**config.mk**
```make
export PLATFORM = asap7
export DESIGN_NAME = if_id_fetch_stage
export DESIGN_NICKNAME = d
export VERILOG_FILES = /design/src/rtl/if_id_fetch_stage.sv
export SDC_FILE = /design/constraint.sdc
export NUM_CORES = 1
export LEC_CHECK = 0
export ABC_AREA = 1
export BUFFER_PORTS_ARGS = -buffer_cell BUFx2_ASAP7_75t_R
export CAP_MARGIN = 20
export CORE_MARGIN = 1.2
export CORE_UTILIZATION = 35
export CORNER = TC
export DETAILED_ROUTE_END_ITERATION = 8
export GPL_TIMING_DRIVEN = 0
export PLACE_DENSITY = 0.67
export SLEW_MARGIN = 10
export SYNTH_ARGS = -nofsm -noshare
export SYNTH_HDL_FRONTEND = slang
export SYNTH_SLANG_ARGS = --single-unit
```
**constraint.sdc**
```tcl
# times in ps, capacitances in fF
create_clock -name clk -period 400 [get_ports clk]
set_input_delay 0 -clock clk [delete_from_list [all_inputs] [get_ports clk]]
set_output_delay 0 -clock clk [all_outputs]
set_load 0.5 [all_outputs]
```
**src/rtl/if_id_fetch_stage.sv**
```systemverilog
// Fetch stage: issues one instruction-memory read per PC and fills the IF/ID register.
// Controls the PC stall so the PC only moves when IF/ID is loaded or on a flush.
module if_id_fetch_stage #(
  parameter int unsigned    XLEN = 64,
  parameter int unsigned    ILEN = 32,
  parameter logic [ILEN-1:0] NOP = 32'h00000013
) (
  input  logic            clk,
  input  logic            reset,
  input  logic [XLEN-1:0] pc_in,
  input  logic            stall,
  input  logic            flush,
  output logic            pc_stall,
  output logic            imem_req_valid,
  output logic [XLEN-1:0] imem_req_addr,
  input  logic            imem_req_ready,
  input  logic            imem_rsp_valid,
  input  logic [ILEN-1:0] imem_rsp_data,
  output logic            if_id_valid,
  output logic [XLEN-1:0] if_id_pc,
  output logic [ILEN-1:0] if_id_instr
);

  typedef enum logic [1:0] {StReq, StWait, StHold, StDrain} state_e;

  state_e          state_q;
  logic [XLEN-1:0] req_pc_q;
  logic [ILEN-1:0] hold_instr_q;
  logic            advance;
  logic [ILEN-1:0] advance_instr;

  always_comb begin
    imem_req_valid = reset && (state_q == StReq) && !flush;
    imem_req_addr  = pc_in;
    advance        = 1'b0;
    if (reset && !flush && !stall) begin
      advance = ((state_q == StWait) && imem_rsp_valid) || (state_q == StHold);
    end
    advance_instr = (state_q == StWait) ? imem_rsp_data : hold_instr_q;
    // PC is held throughout reset, even if a flush is asserted.
    pc_stall = !reset || !(advance || flush);
  end

  always_ff @(posedge clk) begin
    if (!reset) begin
      state_q      <= StReq;
      req_pc_q     <= '0;
      hold_instr_q <= NOP;
      if_id_valid  <= 1'b0;
      if_id_pc     <= '0;
      if_id_instr  <= NOP;
    end else begin
      unique case (state_q)
        StReq: begin
          if (imem_req_valid && imem_req_ready) begin
            req_pc_q <= pc_in;
            state_q  <= StWait;
          end
        end
        StWait: begin
          if (flush) begin
            state_q <= imem_rsp_valid ? StReq : StDrain;
          end else if (imem_rsp_valid) begin
            if (stall) begin
              hold_instr_q <= imem_rsp_data;
              state_q      <= StHold;
            end else begin
              state_q <= StReq;
            end
          end
        end
        StHold: begin
          if (flush || !stall) begin
            state_q <= StReq;
          end
        end
        StDrain: begin
          // Response for the flushed request is swallowed here.
          if (imem_rsp_valid) begin
            state_q <= StReq;
          end
        end
        default: state_q <= StReq;
      endcase

      if (flush) begin
        if_id_valid <= 1'b0;
        if_id_pc    <= '0;
        if_id_instr <= NOP;
      end else if (advance) begin
        if_id_valid <= 1'b1;
        if_id_pc    <= req_pc_q;
        if_id_instr <= advance_instr;
      end else if (!stall) begin
        if_id_valid <= 1'b0;
        if_id_pc    <= '0;
        if_id_instr <= NOP;
      end
    end
  end

endmodule

```
==> reports/metrics.csv, run 1 <==
stage;metric;value;unit
grt;number of global-route vias before repair;10207;
grt;grt total ovfl;0;
setup_path;required time of the critical path;400;ps
yosys;count of different cell masters after synthesis;21;
grt;largest net degree at the start of global routing;20;
yosys;Post-Syn Area per Cell;0.1285;um2
sta;Slew Limit Fails;0;
setup_path;Worst R2R Setup Slack;105;ps
sta;Slew @ Worst Pin;113.7;ps
setup_path;Crit Path Class;flop to output port;
pwr;Pwr Density;6808;nW/um2
yosys;most frequent cells after synthesis;INVx1, DFFHQNx1, NAND2x1;
floorplan;chip height;21.95;um
floorplan;num rows;71;
clocking;clock slew at reported path FFs;21;ps
sta;RSZ-0062 raised after global routing;no;
route;Via Count;11299;
pwr;Cell Int Power;989.5;uW
floorplan;die area;481.6;um2
yosys;sequential area share after synthesis;42.52;%
setup_path;CP Launch Point;state_q[1]$_SDFFE_PN0P_;
yosys;Synth Cell Area;133.7;um2
setup_path;Critical Path Start Type;flop;
final_layout;Diodes inserted;0;
run;MaxCap Viol Count;0;
pwr;sw frac;27.41;%
grt;Global Route Usage Sum;8.209;%
grt;first-pass GRT wire length;5.083;mm
clocking;cts bufs inserted;17;
yosys;leading area contributor after synthesis;DFFHQNx1;
route;Detailed Routing Iterations Pass 1;4;
clocking;Clock Sinks;195;
hold_path;Hold WC Path Type;input pin to flop;
pwr;combinational share of power;17.2;%
yosys;post-synth net total;1143;
place;# port buffers;262;
yosys;Synth top area share;42.52;%
floorplan;Starting Density;35.78;%
pwr;P_leak;188.1;nW
sta;total negative slack;0;ps
yosys;Synth Flop Type;DFFHQNx1;
route;WL per Instance;1.746;um
hold_path;Hold Startpoint;stall;
yosys;Synth warnings;1;
route;DR vias/cell;5.718;
setup_path;max incr delay on CP;79;ps
place;post-DP HPWL;2.330;mm
setup_path;Slowest-stage cell, CP;DFFHQNx1;
sta;Hold Worst Slack;3.490;ps
setup_path;crit path DAT;347;ps
pwr;Switch Pwr;373.8;uW
floorplan;die width;21.95;um
sta;final hold vios;0;
setup_path;Critical Path End Type;output port;
yosys;post-synthesis register bit count;195;
yosys;post-synthesis async set-or-reset flop share;0;%
clocking;Clk Latency, worst-skew pair;91;ps
sta;period utilisation layout;86.87;%
setup_path;crit-path max FO;8;
outcome;status;completed;
final_layout;share of cells above drive strength 1;51.04;%
setup_path;sequence of cells on the critical path;INVx3 -> NAND2x1 -> INVx1 -> OAI21x1 -> AO21x1 -> BUFx2;
final_layout;Layout fillers;1766;
floorplan;# IOs;265;
sta;Setup violations, final;0;
sta;fmax;2878;MHz
pwr;clock power share;38.3;%
clocking;Clock Tree Buf Depth;2;
clocking;root buffer cell;BUFx4;
place;routability cong.;0.5309;
sta;crit path time final;347.5;ps
route;remaining routing DRC violations;0;
sta;clk_skew;8.294;ps
yosys;Synth area leaders;DFFHQNx1, AOI21x1, OAI21x1;
setup_path;RR Startpoint;state_q[0]$_SDFFE_PN0P_;
route;Antenna Nets Post-Route;0;
yosys;top-count cell post-synth;INVx1;
clocking;H-tree levels;4;
clocking;CTS tree;done;
pwr;sequential share of power;44.5;%
yosys;Synth Instances;1041;
pwr;peak supply drop;3.613;mV
floorplan;core area;373.7;um2
final_layout;Nets;1923;
sta;Slew headroom;64.45;%
route;DRT iter0 DRCs;139;
final_layout;Area growth syn-to-layout;49.76;%
route;DRT Wirelength;3.450;mm
[final timing paths]
kind                                to  cells past startpoint
min          if_id_pc[42]$_SDFFE_PP0P_                      5
max reg2reg  req_pc_q[48]$_SDFFE_PN0P_                      9
min reg2reg  if_id_pc[20]$_SDFFE_PP0P_                      1
max                           pc_stall                      6
[logic make-up (layout without fill, tap and decap cells)]
logic type	after synthesis	count (layout)	share of synthesized area, %
AOI/OAI and AO/OA	331	331	29.49
buffers and inverters	330	1123	15.43
and+or+nand+nor	185	185	12.56
DFF	195	195	42.52
[power by group through the flow]
stage / sequential, mW / combinational [mW] / clock (mW)
5_1_grt: 0.607 / 0.246 / 0.543
2_1_floorplan: 0.629 / 0.105 / 0
4_1_cts: 0.608 / 0.202 / 0.528
3_5_place_dp: 0.630 / 0.153 / 0
6_report: 0.607 / 0.234 / 0.522
3_3_place_gp: 0.630 / 0.152 / 0
[what timing repair did]
item	in CTS	in global routing
hold buffers	296	203
hold endpoints to repair	145	139
setup buffers	0	0
gates resized for setup	0	0
[state kept, by name (all words and copies together) (netlist names)]
register	cells
hold_instr_q	32
if_id_instr	32
if_id_pc	64
if_id_valid	1
req_pc_q	64
state_q	2
[layout make-up]
class / instances / area [um2] / area share, %
Clock buffer: 20 / 4.680 / 2.337
Clock inverter: 12 / 2.245 / 1.121
Tap cell: 142 / 4.141 / 2.068
Inverter: 201 / 8.894 / 4.441
Buffer: 129 / 11.74 / 5.861
Multi-Input combinational cell: 516 / 56.24 / 28.08
Timing Repair Buffer: 761 / 55.48 / 27.70
Sequential cell: 195 / 56.86 / 28.39
[critical path: cells and delay by family (launching register included)]
| family | cells | cell delay [ps] |
|---|---|---|
| flops | 1 | 79 |
| compound gates | 2 | 88 |
| simple gates | 1 | 31 |
| buf+inv | 3 | 61 |
[layout by cell type, fill, tap and decap left out]
| cell | count |
|---|---|
| AND2x2 | 1 |
| AO21x1 | 2 |
| AOI21x1 | 163 |
| BUFx10 | 16 |
| BUFx2 | 846 |
| BUFx24 | 3 |
| BUFx3 | 14 |
| BUFx4 | 1 |
| BUFx4f | 1 |
| BUFx5 | 1 |
| BUFx6f | 28 |
| CKINVDCx5p33 | 1 |
| CKINVDCx6p67 | 2 |
| CKINVDCx8 | 1 |
| DFFHQNx1 | 195 |
| INVx1 | 197 |
| INVx2 | 2 |
| INVx3 | 3 |
| INVx4 | 1 |
| INVx5 | 2 |
| INVx6 | 1 |
| INVx8 | 3 |
| NAND2x1 | 169 |
| NAND2x2 | 4 |
| NAND3x1 | 2 |
| NOR2x1 | 5 |
| NOR2x2 | 4 |
| OA21x2 | 1 |
| OAI21x1 | 134 |
| OAI22x1 | 31 |
[through the flow]
stage	std cells	util, %	power, mW	instance area (um2)	setup WS [ps]
after floorplan	1041	-	0.7335	133.7	150.3
after global routing	1976	53.59	1.397	200.3	33.80
after CTS	1773	49.63	1.337	185.5	45.69
final	1976	53.59	1.363	200.3	52.51
after detailed placement	1445	42.00	0.7824	157.0	125.1
after global placement	1445	42.00	0.7815	157.0	124.6
[metal layers]
metal	global-route usage, %	part of all wire, %	up-vias	routed length, um
M1	-	-	4728	-
M2	17.06	38	5849	1294
M3	16.33	48	573	1669
M4	4.306	10	149	347
M5	2.382	4.0	0	139
M6	0	0	0	0
M7	0	0	-	0
(Power assumes the default switching activity.)
==> inputs of run 2 (changes only) <==
--- a/config.mk
+++ b/config.mk
@@ -14,6 +14,7 @@
 export DETAILED_ROUTE_END_ITERATION = 8
 export GPL_TIMING_DRIVEN = 0
 export PLACE_DENSITY = 0.67
+export SKIP_CTS_REPAIR_TIMING = 1
 export SLEW_MARGIN = 10
 export SYNTH_ARGS = -nofsm -noshare
 export SYNTH_HDL_FRONTEND = slang
==> constraint.sdc (replaced) <==
# times in ps, capacitances in fF
create_clock -name clk -period 400 [get_ports clk]
set_input_delay 40 -clock clk [delete_from_list [all_inputs] [get_ports clk]]
set_output_delay 40 -clock clk [all_outputs]
set_load 0.5 [all_outputs]
==> reports/metrics.csv, run 2 (synthesis results as in run 1) <==
stage;metric;value;unit
outcome;status;completed;
grt;Global Route Usage Sum;7.495;%
floorplan;chip height;21.95;um
grt;largest net degree at the start of global routing;20;
setup_path;required time of the critical path;360;ps
run;MaxCap Viol Count;0;
clocking;cts bufs inserted;17;
clocking;Clock Sinks;195;
final_layout;share of cells above drive strength 1;42.66;%
sta;Slew Limit Fails;0;
setup_path;Slowest-stage cell, CP;DFFHQNx1;
final_layout;commonest non-fill, non-tap cell in the layout;BUFx2;
sta;RSZ-0062 raised after global routing;no;
final_layout;Area growth syn-to-layout;35.17;%
sta;Slew @ Worst Pin;82.40;ps
final_layout;post-layout instance area;180.8;um2
pwr;clock power share;39.6;%
route;Via Count;9978;
setup_path;Worst R2R Setup Slack;106;ps
sta;Setup violations, final;0;
clocking;root buffer cell;BUFx4;
route;DRT iter0 DRCs;86;
setup_path;Critical Path Start Type;flop;
grt;number of global-route vias before repair;8657;
pwr;sw frac;27.30;%
pwr;P_leak;166.3;nW
sta;fmax;2951;MHz
place;Placement Cell Area;157.0;um2
grt;first-pass GRT wire length;4.571;mm
hold_path;hold path depth;5;
pwr;peak supply drop;3.633;mV
floorplan;core area;373.7;um2
pwr;sequential share of power;46.2;%
route;DRT Wirelength;3.106;mm
final_layout;Nets;1655;
final_layout;Largest regs;if_id_pc x64, req_pc_q x64;
clocking;CTS tree;done;
grt;grt total ovfl;0;
clocking;clock slew at reported path FFs;20;ps
route;remaining routing DRC violations;0;
route;Detailed Routing Iterations Pass 1;4;
setup_path;Crit Path Class;flop to output port;
setup_path;crit-path max FO;4;
sta;total negative slack;0;ps
place;routability cong.;0.5309;
route;WL per Instance;1.819;um
floorplan;die area;481.6;um2
final_layout;Reg area;56.86;um2
final_layout;Layout fillers;1865;
setup_path;max incr delay on CP;78;ps
pwr;Cell Int Power;955.7;uW
floorplan;Starting Density;35.78;%
floorplan;# IOs;265;
pwr;Pwr Density;7274;nW/um2
place;post-DP HPWL;2.330;mm
sta;Slew headroom;74.25;%
setup_path;Critical Path End Type;output port;
clocking;H-tree levels;4;
route;WL M2;1.206;mm
final_layout;most frequent cells in the layout;BUFx2, INVx1, DFFHQNx1;
sta;crit path time final;338.8;ps
place;# port buffers;262;
floorplan;num rows;71;
route;Antenna Nets Post-Route;0;
final_layout;Diodes inserted;0;
setup_path;crit path DAT;299;ps
hold_path;Hold WC Path Type;input pin to flop;
route;DR vias/cell;5.842;
sta;final hold vios;0;
pwr;Switch Pwr;359.0;uW
pwr;combinational share of power;14.2;%
clocking;Clk Latency, worst-skew pair;90;ps
clocking;Clock Tree Buf Depth;2;
route;M3 wire len;1.440;mm
route;M4 routed WL;328;um
sta;clk_skew;7.117;ps
setup_path;sequence of cells on the critical path;INVx3 -> NAND2x1 -> INVx1 -> OAI21x1 -> AO21x1 -> BUFx2;
sta;period utilisation layout;84.70;%
floorplan;die width;21.95;um
setup_path;reg2reg path depth;9;
final_layout;multi-input logic area;56.24;um2
-- run 2: cell types whose count changed in the layout (fill, tap and decap cells not counted) --
| cell | change |
|---|---|
| BUFx2 | -270 |
| BUFx3 | +2 |
-- run 2: metal layers --
layer	part of all wire [%]	global-route usage, %
M6	0	0
M4	11	4.322
M2	39	16.32
M5	4.2	2.482
M7	0	0
M3	46	13.77
-- run 2: layout make-up --
type | instances | share of cell area [%]
Timing Repair Buffer | 493 | 19.90
Sequential cell | 195 | 31.46
Clock inverter | 12 | 1.242
Buffer | 129 | 6.493
Inverter | 201 | 4.920
Clock buffer | 20 | 2.589
Tap cell | 142 | 2.291
Multi-Input combinational cell | 516 | 31.11
-- run 2: critical path, delay by kind of cell, from the launching register on --
family          cells  cell delay (ps)
simple gates        1               31
buf+inv             3               59
compound gates      2               42
flops               1               78
-- run 2: power groups by stage --
| stage | clock (mW) | combinational [mW] | sequential [mW] |
|---|---|---|---|
| 3_3_place_gp | 0 | 0.152 | 0.630 |
| 5_1_grt | 0.544 | 0.198 | 0.607 |
| 6_report | 0.521 | 0.187 | 0.607 |
| 4_1_cts | 0.528 | 0.153 | 0.607 |
| 2_1_floorplan | 0 | 0.105 | 0.629 |
| 3_5_place_dp | 0 | 0.153 | 0.630 |
-- run 2: worst paths after layout --
path	startpoint	to
setup / recovery	state_q[1]$_SDFFE_PN0P_	pc_stall
hold / removal	pc_in[60]	req_pc_q[60]$_SDFFE_PN0P_
setup reg to reg	state_q[1]$_SDFFE_PN0P_	hold_instr_q[4]$_SDFFE_PN1P_
hold reg to reg	req_pc_q[20]$_SDFFE_PN0P_	if_id_pc[20]$_SDFFE_PP0P_
-- run 2: through the flow --
step	power, mW	utilization, %	instances	setup WS [ps]	hold slack (ps)
floorplan	0.7335	-	1041	150.3	46.33
global placement	0.7815	42.00	1445	103.7	52.46
detailed placement	0.7824	42.00	1445	103.9	52.86
CTS	1.288	43.86	1477	5.691	-31.72
global route	1.348	48.37	1708	46.26	0.7363
finish	1.315	48.37	1708	61.19	6.426
==> inputs of run 3 (changes only) <==
==> constraint.sdc (replaced) <==
# times in ps, capacitances in fF
create_clock -name clk -period 350 [get_ports clk]
set_input_delay 35 -clock clk [delete_from_list [all_inputs] [get_ports clk]]
set_output_delay 35 -clock clk [all_outputs]
set_load 0.5 [all_outputs]
==> reports/metrics.csv, run 3 (synthesis results as in run 1) <==
stage;metric;value;unit
floorplan;chip height;21.95;um
route;remaining routing DRC violations;0;
route;DRT Wirelength;3.173;mm
final_layout;Layout Utilization;49.70;%
outcome;status;complete, but fails checks;
grt;GR Layer Usage M3;13.77;%
setup_path;Crit Path Class;flop to output port;
floorplan;num rows;71;
sta;Setup violations, final;0;
grt;largest net degree at the start of global routing;20;
sta;crit path time final;333.6;ps
final_layout;multi-input logic area;56.24;um2
floorplan;core area;373.7;um2
final_layout;Nets;1723;
clocking;CTS tree;done;
final_layout;post-layout instance area;185.7;um2
final_layout;Reg area;56.86;um2
floorplan;Starting Density;35.78;%
sta;Slew headroom;74.13;%
place;placed cell count;1445;
route;Via Count;10341;
route;DR vias/cell;5.823;
outcome;failing checks;hold timing;
grt;layer carrying the most global-route usage;M2;
floorplan;die area;481.6;um2
sta;Slew @ Worst Pin;82.77;ps
sta;RSZ-0062 raised after global routing;no;
route;M3 wire len;1.477;mm
route;Antenna Nets Post-Route;0;
route;DRT iter0 DRCs;100;
pwr;P_leak;170.9;nW
grt;Global Route M4 Usage;4.322;%
floorplan;die width;21.95;um
clocking;Clock Sinks;195;
final_layout;Area growth syn-to-layout;38.88;%
grt;first-pass GRT wire length;4.571;mm
pwr;total power;1.519;mW
floorplan;# IOs;265;
grt;Global Route Usage Sum;7.495;%
hold_path;Hold WC Path Type;input pin to flop;
final_layout;Layout fillers;1842;
sta;total negative slack;0;ps
clocking;clock slew at reported path FFs;18;ps
final_layout;most frequent cells in the layout;BUFx2, INVx1, DFFHQNx1;
route;WL M2;1.224;mm
sta;Setup WS post-layout;16.37;ps
grt;number of global-route vias before repair;8657;
final_layout;Diodes inserted;0;
setup_path;required time of the critical path;315;ps
place;Placement Cell Area;157.0;um2
sta;Hold Worst Slack;-24.46;ps
run;MaxCap Viol Count;0;
sta;period utilisation layout;95.32;%
sta;final hold vios;5;
route;M4 routed WL;333;um
setup_path;Critical Path Start Type;flop;
clocking;Clock Tree Buf Depth;2;
final_layout;Largest regs;if_id_pc x64, req_pc_q x64;
pwr;peak supply drop;4.141;mV
place;# port buffers;262;
grt;GRT M2 Usage;16.32;%
clocking;Clk Latency, worst-skew pair;91;ps
clocking;cts bufs inserted;17;
place;routability cong.;0.5309;
place;post-DP HPWL;2.330;mm
pwr;Pwr Density;8181;nW/um2
setup_path;crit path DAT;299;ps
setup_path;Critical Path End Type;output port;
setup_path;crit-path max FO;4;
sta;fmax;2997;MHz
final_layout;Post-Layout Cell Count;1776;
clocking;H-tree levels;4;
grt;grt total ovfl;0;
sta;Slew Limit Fails;0;
final_layout;share of cells above drive strength 1;45.04;%
sta;clk_skew;8.322;ps
route;Detailed Routing Iterations Pass 1;4;
final_layout;commonest non-fill, non-tap cell in the layout;BUFx2;
place;dpl ws;58.90;ps
route;WL per Instance;1.787;um
clocking;root buffer cell;BUFx4;
## run 3: cell count changes in the layout (fill, tap and decap cells not counted)
| cell | change |
|---|---|
| BUFx2 | +68 |
## run 3: report_power, final
group	switching [mW]	internal (mW)	total (mW)
clock	0.286	0.311	0.597
combinational	0.117	0.112	0.229
sequential	0.0128	0.681	0.694
total	0.416	1.10	1.52
## run 3: cell type report
class | count | share of cell area [%]
inverters | 201 | 4.789
clock inverters | 12 | 1.209
clock buffers | 20 | 2.520
repair buffers | 561 | 22.04
flip-flops and latches | 195 | 30.62
plain buffers | 129 | 6.320
well taps | 142 | 2.230
multi-input cells | 516 | 30.28
## run 3: worst max-delay path, stage by stage, from the launching register on
cell and delay, ps:
DFFHQNx1 79, INVx3 24, NAND2x1 31, INVx1 17
OAI21x1 21, AO21x1 22, BUFx2 19
## run 3: worst paths after layout
path / startpoint / end / slack, ps / cells after the start
worst min-delay path: imem_rsp_data[3] / hold_instr_q[3]$_SDFFE_PN0P_ / -24 / 3
worst min register to register: req_pc_q[20]$_SDFFE_PN0P_ / if_id_pc[20]$_SDFFE_PP0P_ / 49 / 1
worst max register to register: state_q[1]$_SDFFE_PN0P_ / hold_instr_q[4]$_SDFFE_PN1P_ / 56 / 9
worst max-delay path: state_q[1]$_SDFFE_PN0P_ / pc_stall / 16 / 6
## run 3: metal layers
| metal | part of all wire (%) | up-vias |
|---|---|---|
| M7 | 0 | - |
| M6 | 0 | 0 |
| M5 | 4.3 | 2 |
| M4 | 10 | 133 |
| M3 | 47 | 505 |
| M2 | 39 | 5373 |
| M1 | - | 4328 |
